[config.mk]
export PLATFORM = ihp-sg13g2
export DESIGN_NAME = bcd_limit_counter
export DESIGN_NICKNAME = d
export VERILOG_FILES = /design/src/rtl/bcd_limit_counter.sv
export SDC_FILE = /design/constraint.sdc
export NUM_CORES = 1
export LEC_CHECK = 0
export BUFFER_PORTS_ARGS = -buffer_cell sg13g2_buf_2
export CAP_MARGIN = 20
export CORE_AREA = 18 18 81 84
export CTS_CLUSTER_DIAMETER = 80
export DETAILED_ROUTE_END_ITERATION = 7
export DIE_AREA = 0 0 99 102
export PLACE_DENSITY = 0.61
export REMOVE_ABC_BUFFERS = 1
export SLEW_MARGIN = 0
export SYNTH_ARGS = -nofsm -noshare
export SYNTH_HDL_FRONTEND = slang
export SYNTH_SLANG_ARGS = --single-unit
[constraint.sdc]
create_clock -name CLK -period 1.2 [get_ports CLK]
set_input_delay 0.06 -clock CLK [delete_from_list [all_inputs] [get_ports CLK]]
set_output_delay 0.06 -clock CLK [all_outputs]
set_load 0.02 [all_outputs]
[src/rtl/bcd_limit_counter.sv]
// bcd_limit_counter: multi-digit BCD counter with programmable terminal value, up/down, saturate or wrap.
// Define BCD_CNT_LOAD_EN to add the synchronous LOAD/LOAD_VAL preset.
module bcd_limit_counter #(
    parameter int DIGITS = 2,
    parameter int LIMIT  = 30,
    parameter bit WRAP   = 1'b0
) (
    input  logic                CLK,
    input  logic                RESET,
    input  logic                CLR,
    input  logic                en,
    input  logic                HOLD,
    input  logic                DOWN,
`ifdef BCD_CNT_LOAD_EN
    input  logic                LOAD,
    input  logic [4*DIGITS-1:0] LOAD_VAL,
`endif
    output logic [4*DIGITS-1:0] Q,
    output logic                AT_LIMIT,
    output logic                CA
);
    localparam int W = 4*DIGITS;

    if (LIMIT <= 0 || LIMIT >= 10**DIGITS) begin : g_bad_limit
        $error("bcd_limit_counter: LIMIT %0d out of range for %0d digits", LIMIT, DIGITS);
    end

    function automatic logic [W-1:0] to_bcd(input int v);
        int r;
        r = v;
        to_bcd = '0;
        for (int k = 0; k < DIGITS; k++) begin
            to_bcd[4*k+:4] = 4'(r % 10);
            r = r / 10;
        end
    endfunction

    // Ripple the carry/borrow digit by digit; a digit only moves while all lower digits rolled over.
    function automatic logic [W-1:0] bcd_step(input logic [W-1:0] v, input logic dn);
        logic       c;
        logic [3:0] d;
        c = 1'b1;
        bcd_step = v;
        for (int k = 0; k < DIGITS; k++) begin
            d = v[4*k+:4];
            bcd_step[4*k+:4] = !c ? d : dn ? (d == 4'd0 ? 4'd9 : d - 4'd1) : (d == 4'd9 ? 4'd0 : d + 4'd1);
            c = c && (dn ? d == 4'd0 : d == 4'd9);
        end
    endfunction

    localparam logic [W-1:0] LIM = to_bcd(LIMIT);

    logic         at_zero, at_lim, step, load, ca_n;
    logic [W-1:0] stepped, load_q;

    assign at_zero  = Q == '0;
    assign at_lim   = Q == LIM;
    assign AT_LIMIT = DOWN ? at_zero : at_lim;
    assign step     = en && !HOLD;
    assign stepped  = DOWN ? (at_zero ? (WRAP ? LIM : Q) : bcd_step(Q, 1'b1))
                           : (at_lim ? (WRAP ? {W{1'b0}} : Q) : bcd_step(Q, 1'b0));
    // Only a step that actually lands on the terminal counts, so saturation never re-fires.
    assign ca_n     = DOWN ? (stepped == '0 && !at_zero) : (stepped == LIM && !at_lim);

`ifdef BCD_CNT_LOAD_EN
    function automatic logic bcd_ok(input logic [W-1:0] v);
        bcd_ok = 1'b1;
        for (int k = 0; k < DIGITS; k++)
            if (v[4*k+:4] > 4'd9) bcd_ok = 1'b0;
    endfunction

    // Valid BCD orders like binary, so the magnitude check is a plain compare.
    assign load   = LOAD;
    assign load_q = (bcd_ok(LOAD_VAL) && LOAD_VAL <= LIM) ? LOAD_VAL : LIM;
`else
    assign load   = 1'b0;
    assign load_q = '0;
`endif

    always_ff @(posedge CLK or posedge RESET) begin
        if (RESET) begin
            Q  <= '0;
            CA <= 1'b0;
        end else if (CLR) begin
            Q  <= '0;
            CA <= 1'b0;
        end else if (load) begin
            Q  <= load_q;
            CA <= 1'b0;
        end else if (step) begin
            Q  <= stepped;
            CA <= ca_n;
        end else begin
            CA <= 1'b0;
        end
    end
endmodule

## Word level (Yosys, flattened, before mapping)

Cells that the tools add are included.
W data, S select, Z words.

- Latch bits: 0
- Register bits: 9
- Memory bits (writable): 0
- Output and inout bits: 10
- Input bits: 6
- Memory bits (read-only): 0
- Word-level logic and storage cells: 36
- Memories kept: 0

- Multiplexer cells: 15
- Multiply operators: 0
- Bitwise logic cells: 0
- Magnitude comparators: 0
- Shifts and indexed selects: 0
- Equal/unequal tests: 4
- $add $sub $neg: 4
- Div/mod/pow operators: 0
- Reductions and logical operators: 11

Operators by type and width:

| operator | number |
|---|---|
| $mux W8 | 5 |
| $mux W4 | 6 |
| $eq A8 B6 Y1 const B | 2 |
| $logic_not A8 Y1 | 2 |
| $add A4 B1 Y4 const B | 2 |
| $eq A4 B4 Y1 const B | 2 |
| $logic_not A4 Y1 | 2 |
| $sub A4 B1 Y4 const B | 2 |
| $mux W1 | 4 |
| $logic_and A1 B1 Y1 | 3 |
| $logic_not A1 Y1 | 3 |
| $reduce_bool A2 Y1 | 1 |

## Depth between registers and ports, before layout

Gate-level depths: netlist of the first run.

- Word-level depth: 10
- Depth in mapped cells: 6
- Mapped depth without buffers: 5

## Worst setup path before layout of the first run

No wires, ideal clock.

- Path type: register to register
- Start point: register Q[2]
- End point: register CA
- Clock period less this slack: 1147 ps
- Path slack: 53 ps
- Data required time: 1080 ps
- Cell stages (with the launch flop): 7
- Library setup time: 120 ps
- Data arrival time: 1027 ps
- Buffers on the path: 1
- Cells stage by stage: dfrbpq_1 -> buf_8 -> or4_1 -> o21ai_1 -> nand3b_1 -> a22oi_1 -> and4_1

- Cells in the longest elaborated chain, start to end: 9
- Elaborated cells on any way between the ends: 22
- Those cells by class: 2 x add/sub; 3 x eq/ne; 10 x mux; 7 x reduce/logical

RTL lines:

| element | line | RTL |
|---|---|---|
| start, declared | 18 | `output logic [4*DIGITS-1:0] Q,` |
| start signal, assigned | 88 | `Q <= load_q;` |
| start signal, assigned | 91 | `Q <= stepped;` |
| $add A4 B1 Y4 (tied with other cells) | 46 | `bcd_step[4*k+:4] = !c ? d : dn ? (d == 4'd0 ? 4'd9 : d - 4'd1) : (d == 4'd9 ? 4'd0 : d + 4'd1);` |
| $mux W4 | 46 |  |
| $mux W8, on equally long branches | 61, 60 |  |
| $mux W8 | 60 | `assign stepped = DOWN ? (at_zero ? (WRAP ? LIM : Q) : bcd_step(Q, 1'b1))` |
| $eq A8 B6 Y1 / $logic_not A8 Y1 (equally long branches) | 63 | `assign ca_n = DOWN ? (stepped == '0 && !at_zero) : (stepped == LIM && !at_lim);` |
| $logic_and A1 B1 Y1 | 63 |  |
| $mux W1 * | 63 |  |
| $mux W1 * | 90 | `end else if (step) begin` |
| $mux W1 * | 84 | `end else if (CLR) begin` |
| end signal, assigned | 92 | `CA <= ca_n;` |
| end, declared | 20 | `output logic CA` |

Every way passes the cells marked *; elsewhere a longest branch is shown, timed or not.
A chain may end at the register's enable or synchronous reset.

## Worst setup path after layout of the first run

- Start point: register Q[3]
- End point: register CA

The elaborated chain is that of the path after synthesis.

==> results.ini, run 1 <==
[run_status]
status=finished, final reports clean

[sta]
setup_violations=0
drv_fanout=0
setup-tns-final_ns=0
rsz0062_at_grt=no
period_share=0.932
worstMarginPinSlew_ns=0.334
hold_violations=0
fin_ws_ns=0.0821
max_freq_mhz=895
slew_violations=0
maxSlewHeadroom=0.867
finClkSkew_ns=0.00212
hold_slack_ns=0.0639
fin_crit_ns=1.12

[synthesis]
yosysUniqueCellTypes=29
synth.yosys.seq_area_share=0.283
synth_area_um2=1560
ys_ff_latch=9
yosysTopAreaCellShare=0.283
synth_top_area_cell=dfrbpq_1
syn_inst=116
syn-mean-instance-area_um2=13.4
ys_warn_count=1
synth_area_leaders=dfrbpq_1 (28%), a21oi_1 (4.7%), mux2_1 (4.7%), o21ai_1 (4.7%), xnor2_1 (4.7%)
ys.flop_type=dfrbpq_1
synth_common_cells=dfrbpq_1 (9), nor2_1 (9), a21oi_1 (8), inv_1 (8), o21ai_1 (8)

[run]
cap_violations=0

[layout]
layout.nets=153
area_growth_pct=14.7
finalNonFillerCells=146
fin_area_um2=1790
diodes=0
fin_util=0.446
num-fill-cells=273
layout-drive-gt1-share=0.212

[grt]
antenna_found_initial=0
grt_use_metal4=0
grt_use_metal3=0.0844
grt_pass1_vias=942
gr-total-overflow=0
grtUsageTotal=0.0518
busiest_layer=Metal2
grt_start_max_net_pins=9
grt_pass1_wl_um=5820
metal2_usage=0.127

[clock_tree]
clockBufferDepth=2
htreeDepth=1
cts_tree=done
clk_latency_ns=0.15
ctsRootBufferMaster=buf_2
cts_made_buffers=3
cts_sinks=9
clk_pin_slew_worst_paths_ns=0.05
holdBufCountCts=0

[placement]
dp_hpwl_um=2790
gp_congestion=0.489
placedInstanceArea_um2=1730
io_buffers=15
dpl.cell_count=142
place_ws_ns=0.0221

[setup_path]
worst_path_max_delay_cell=nor4_2
crit_path_max_fanout=5
arrival_ns=1.16
end_kind=register
cp.required_ns=1.24
cp_slowest_stage_delay_ns=0.24
crit_chain=nor4_2 > nand2_1 > or4_1 > nand3_1 > and4_1
crit_path_start_kind=register
timing_worst_setup_path_type=reg -> reg

[die]
coreArea_um2=4010
initial_utilization=0.389
io-pin-count=16
rows=17
fp.dieH_um=102
die_w_um=99
nWellTaps=0
die_area_um2=10100

[detailed_routing]
wl_per_cell_um=23.4
dr.pass1.iters=4
drc_errors=0
routed_via_density=6.44
via_count=940
wirelength_um=3420
ant_nets=0
drt_iter0_drc=93

[power_and_ir_drop]
p_leak_nw=142
power_mw=0.709
p_per_area_nw_per_um2=397
ir_worst_vdd_mv=1.53

[min_path]
hold_class=in -> reg

==> cell type report <==
class	count	area, um^2	area share
clock inverter	1	5.44	0.00305
timing repair buffer	34	278	0.155
multi-input combinational	91	983	0.550
clock buffer	3	27.2	0.0152
sequential	9	450	0.252
inverter	8	43.5	0.0244
==> routing by layer <==
metal   vias up  wire length (um)
Metal1      481                 -
Metal2      415              1660
Metal5        -                 0
Metal4        0               220
Metal3       44              1540
==> cells by family (layout without fill, tap and decap cells) <==
| kind of cell | count (synthesis) | in the layout | synth area share |
|---|---|---|---|
| mux | 4 | 4 | 0.0466 |
| xor+xnor | 5 | 5 | 0.0466 |
| flops | 9 | 9 | 0.283 |
| buf+inv | 16 | 46 | 0.0966 |
| compound gates | 27 | 27 | 0.182 |
| simple gates | 55 | 55 | 0.346 |
==> state kept, by name, indices dropped and copies added, names as in the netlist <==
signal  cells
CA          1
Q           8
==> power by group <==
group | switching, mW | internal, mW
sequential | 0.00976 | 0.418
combinational | 0.0938 | 0.0743
clock | 0.0614 | 0.0521
==> critical path, delay by kind of cell (launching register included) <==
| kind | cells | cell delay, ns |
|---|---|---|
| flip-flops | 1 | 0.21 |
| AND/OR/NAND/NOR | 5 | 0.78 |
==> layout by cell type, fill, tap and decap left out, drive strengths merged, types with 3 or more instances in the layout <==
cell type  count
nand2          6
nand3          5
mux2           4
nand4          3
o21ai          8
a221oi         4
nor2          10
and3           3
or4            3
nor3           4
and2           3
nand2b         6
inv            9
nor2b          4
a22oi          5
xnor2          5
dfrbpq         9
nand3b         3
a21oi          8
buf           37
==> timing repair <==
action | in CTS | in global routing
gates resized for setup | 1 | 9
setup endpoints to repair | 1 | 4
pin swaps | 0 | 1
setup buffers | 0 | 0
==> worst paths after layout <==
| path | startpoint | to | slack, ns | cells past startpoint |
|---|---|---|---|---|
| worst max-delay path | Q[3] | CA | 0.08 | 5 |
| worst min-delay path | CLR | Q[1] | 0.06 | 2 |
| worst max register to register | Q[3] | CA | 0.08 | 5 |
| worst min register to register | Q[0] | Q[0] | 0.35 | 2 |
| max in group asynchronous | RESET | Q[2] | 0.79 | 3 |
| min in group asynchronous | RESET | Q[4] | 0.18 | 2 |
Note: power is estimated with default switching activity, not from simulation.
==> run 2: changes to the inputs <==
--- a/config.mk
+++ b/config.mk
@@ -13,6 +13,7 @@
 export DIE_AREA = 0 0 99 102
 export PLACE_DENSITY = 0.61
 export REMOVE_ABC_BUFFERS = 1
+export SETUP_SLACK_MARGIN = 0.15
 export SLEW_MARGIN = 0
 export SYNTH_ARGS = -nofsm -noshare
 export SYNTH_HDL_FRONTEND = slang
==> run 2 against run 1 <==
Net effect: combinational power up 23%; first-iteration DRC count increased by 24%; non-clock buffer count grew 15; total power is 5.7% higher; worst hold slack about the same; global-route usage grew 0.34 points; critical endpoint unchanged; utilization is 4.3 points higher; register-to-register slack improved by 0.05 ns; design area grew 9.5%.
==> results.ini, run 2 (same netlist as run 1, synthesis figures left out) <==
[grt]
grt_pass1_wl_um=6210
grtUsageTotal=0.0553
grt_start_max_net_pins=9
antenna_found_initial=0
grt_pass1_vias=982
gr-total-overflow=0

[die]
io-pin-count=16
coreArea_um2=4010
nWellTaps=0
fp.dieH_um=102
initial_utilization=0.389
die_w_um=99
rows=17
die_area_um2=10100

[layout]
final-seq-area_um2=454
fin_area_um2=1960
finalNonFillerCells=161
final_common_cell=buf_1
layout-drive-gt1-share=0.273
multi_input_area_um2=1000
diodes=0
layout.nets=168
largestRegisters=Q x8, CA x1
regMostFlops=Q
largest_reg_flops=8
area_growth_pct=25.6
fin_util=0.488
mostFrequentLayoutCells=buf_1 (26), buf_2 (24), nor2_1 (9)
num-fill-cells=271

[setup_path]
worst-path-buf-inv=0
crit_path_start_kind=register
arrival_ns=1.11
worst_path_max_delay_cell=or4_1
crit_path_max_fanout=5
cp_slowest_stage_delay_ns=0.24
cp.required_ns=1.24
timing_worst_setup_path_type=reg -> reg
path_delay_family=simple AND/OR/NAND/NOR gates
end_kind=register
crit_chain=or4_1 > o21ai_1 > nand3b_1 > a22oi_1 > and4_1

[run]
cap_violations=0

[detailed_routing]
ant_nets=0
via_count=1045
drt_iter0_drc=115
drc_errors=0
dr.pass1.iters=4
wirelength_um=3790
routed_via_density=6.49
wl_per_cell_um=23.5

[placement]
io_buffers=15
placedInstanceArea_um2=1730
gp_congestion=0.489
dpl.cell_count=142
dp_hpwl_um=2790

[clock_tree]
cts_sinks=9
clk_pin_slew_worst_paths_ns=0.05
clockBufferDepth=2
ctsRootBufferMaster=buf_2
htreeDepth=1
cts_tree=done
clk_latency_ns=0.15
cts_made_buffers=3

[power_and_ir_drop]
p_per_area_nw_per_um2=383
power_mw=0.750
ir_worst_vdd_mv=0.986
p_leak_nw=133

[sta]
period_share=0.894
maxSlewHeadroom=0.869
setup-tns-final_ns=0
drv_fanout=0
max_freq_mhz=933
rsz0062_at_grt=yes
fin_crit_ns=1.07
finClkSkew_ns=0.00194
setup_violations=0
worstMarginPinSlew_ns=0.329
hold_violations=0
slew_violations=0

[min_path]
hold_class=in -> reg

[run_status]
status=finished, final reports clean

[run 2: cell types whose count changed in the layout (fill, tap and decap cells not counted), moves of 2 or more]
| cell | previous run | this run |
|---|---|---|
| dfrbpq_1 | 4 | 2 |
| a21oi_2 | 1 | 3 |
| buf_8 | 0 | 2 |
| dfrbpq_2 | 5 | 7 |
| buf_1 | 17 | 26 |
| buf_2 | 20 | 24 |
| a21oi_1 | 7 | 5 |
[run 2: layout make-up]
type | count | area share
clock buffer | 3 | 0.0139
clock inverter | 1 | 0.00278
inverter | 8 | 0.0232
multi-input combinational | 91 | 0.511
sequential | 9 | 0.232
timing repair buffer | 49 | 0.218
[run 2: routing by layer]
layer / GRT usage / routed length (um) / vias up / part of all wire
Metal3: 0.0873 / 1630 / 62 / 0.43
Metal5: 0 / 0 / - / 0
Metal1: - / - / 510 / -
Metal2: 0.138 / 1790 / 473 / 0.47
Metal4: 0.000940 / 370 / 0 / 0.098
[run 2: through the flow]
step	hold slack [ns]	setup WS, ns
3_3_place_gp	0.225	0.0725
6_report	0.0638	0.128
5_1_grt	0.0467	0.0614
2_1_floorplan	0.113	0.0568
4_1_cts	0.0515	0.145
3_5_place_dp	0.222	0.0221
[run 2: worst paths after layout]
check	from	end	slack (ns)	cells after the start
min in group asynchronous	RESET	Q[4]	0.18	2
setup reg to reg	Q[1]	CA	0.13	5
max in group asynchronous	RESET	Q[2]	0.78	3
setup / recovery	Q[1]	CA	0.13	5
hold / removal	CLR	Q[1]	0.06	2
hold reg to reg	Q[6]	Q[6]	0.37	2
[run 2: worst reg2reg max path, stage delays in order, from the launching register on]
cell,delay (ns)
dfrbpq_2,0.22
or4_1,0.24
o21ai_1,0.11
nand3b_1,0.15
a22oi_1,0.11
and4_1,0.14
[run 2: what timing repair did]
item	CTS	global route
setup endpoints to repair	8	9
hold buffers	0	0
resized for setup	14	11
pin swaps	13	13
setup buffers	12	3
[run 2: where the power goes]
group	switching, mW	total [mW]	internal (mW)
Combinational	0.107	0.206	0.0996
Sequential	0.00946	0.428	0.419
Clock	0.0629	0.115	0.0521
Total	0.179	0.750	0.571
==> run 3: changes to the inputs <==
--- a/config.mk
+++ b/config.mk
@@ -11,7 +11,7 @@
 export CTS_CLUSTER_DIAMETER = 80
 export DETAILED_ROUTE_END_ITERATION = 7
 export DIE_AREA = 0 0 99 102
-export PLACE_DENSITY = 0.61
+export PLACE_DENSITY = 0.57
 export REMOVE_ABC_BUFFERS = 1
 export SETUP_SLACK_MARGIN = 0.15
 export SLEW_MARGIN = 0
==> run 3 against run 2 <==
Net effect: combinational power shrank 7%; utilization shrank 1.6 points; sequential share of layout area rose by 0.80 points; sequential power about the same; first-iteration DRC count unchanged; clock-buffer cell count is the same; wire length shrank 4.5%; sequential cell count is the same; global-route usage fell by 0.35 points; clock skew increased by 0.0011 ns; critical endpoint unchanged; largest cell class unchanged; highest routed layer unchanged.
==> results.ini, run 3 (same netlist as run 1, synthesis figures left out) <==
[run_status]
status=finished, final reports clean

[layout]
layout.nets=162
mostFrequentLayoutCells=buf_2 (26), buf_1 (19), nor2_1 (9)
final_common_cell=buf_2
largest_reg_flops=8
area_growth_pct=21.4
num-fill-cells=261
finalNonFillerCells=155
layout-drive-gt1-share=0.284
fin_area_um2=1890
diodes=0
largestRegisters=Q x8, CA x1
regMostFlops=Q

[sta]
rsz0062_at_grt=yes
period_share=0.917
drv_fanout=0
max_freq_mhz=908
fin_crit_ns=1.10
hold_violations=0
setup-tns-final_ns=0
finClkSkew_ns=0.00308
fin_ws_ns=0.0990
slew_violations=0
worstMarginPinSlew_ns=0.366
setup_violations=0
maxSlewHeadroom=0.854

[detailed_routing]
dr_wl_metal3_um=1470
metal4WireLength_um=185
wl_per_cell_um=23.3
wl_metal2_um=1960
drc_errors=0
drt_iter0_drc=115
routed_via_density=6.19
via_count=959
ant_nets=0
dr.pass1.iters=4
wirelength_um=3620

[setup_path]
crit_path_start_kind=register
end_kind=register
cp.required_ns=1.24
timing_worst_setup_path_type=reg -> reg
crit_path_max_fanout=4
arrival_ns=1.14

[clock_tree]
clk_pin_slew_worst_paths_ns=0.05
cts_made_buffers=3
clk_latency_ns=0.15
cts_sinks=9
clockBufferDepth=2
holdBufCountCts=0
cts_tree=done
ctsRootBufferMaster=buf_2
htreeDepth=1

[die]
coreArea_um2=4010
nWellTaps=0
io-pin-count=16
fp.dieH_um=102
die_w_um=99
die_area_um2=10100
rows=17
initial_utilization=0.389

[grt]
antenna_found_initial=0
grt_start_max_net_pins=9
grt_pass1_wl_um=5900
grt_pass1_vias=970
gr-total-overflow=0
grtUsageTotal=0.0517

[min_path]
hold_class=in -> reg

[placement]
dpl.cell_count=142
dp_hpwl_um=2910
gp_congestion=0.490
io_buffers=15
place_ws_ns=0.0501
placedInstanceArea_um2=1730

[run]
cap_violations=0

[power_and_ir_drop]
power_mw=0.732
p_per_area_nw_per_um2=387
ir_worst_vdd_mv=5.20
p_leak_nw=139

[run 3: changes by cell type in the layout (fill, tap and decap cells not counted)]
cell      before  now
nand2b_1       6    5
buf_1         26   19
nor3_2         1    0
nor3_1         3    4
nor2b_2        1    2
buf_8          2    1
nor2b_1        3    2
a21oi_1        5    7
a21oi_2        3    1
nand2b_2       0    1
buf_2         24   26
[run 3: what timing repair did]
item                       in CTS  in global routing
setup endpoints to repair       6                  9
gates resized for setup        15                 10
pin swaps                      10                 10
setup buffers                   5                  4
hold endpoints to repair        0                  0
[run 3: metal layers]
layer	track usage	vias up	share of wire
Metal3	0.0773	40	0.41
Metal5	0	-	0
Metal4	0.00188	0	0.051
Metal1	-	497	-
Metal2	0.134	422	0.54
[run 3: path summary, 6_finish.rpt]
kind | from | end | slack [ns] | cells past startpoint
worst max-delay path | Q[2] | CA | 0.1 | 4
worst min-delay path | CLR | Q[5] | 0.06 | 2
worst max register to register | Q[2] | CA | 0.1 | 4
worst min register to register | Q[6] | Q[6] | 0.36 | 2
max in group asynchronous | RESET | Q[7] | 0.79 | 3
min in group asynchronous | RESET | Q[1] | 0.18 | 2
[run 3: where the power goes]
group          switching, mW  internal (mW)  total, mW
Combinational         0.0992         0.0919      0.191
Clock                 0.0590         0.0520      0.111
Sequential            0.0108          0.419      0.430
[run 3: critical path: stages, from the launching register on]
cell	delay, ns
dfrbpq_2	0.22
nor4_2	0.23
nand3_1	0.17
a221oi_1	0.20
and4_1	0.17
[run 3: through the flow]
stage          hold slack (ns)   util
5_1_grt                 0.0556  0.472
3_3_place_gp             0.222  0.430
2_1_floorplan            0.113      -
4_1_cts                 0.0593  0.458
6_report                0.0613  0.472
3_5_place_dp             0.222  0.430
[run 3: cell type report]
class | count | area, um^2 | area share
inverters | 8 | 45.4 | 0.0240
clock inverters | 1 | 5.44 | 0.00288
flip-flops and latches | 9 | 454 | 0.240
repair buffers | 43 | 370 | 0.196
multi-input cells | 91 | 991 | 0.523
clock buffers | 3 | 27.2 | 0.0144
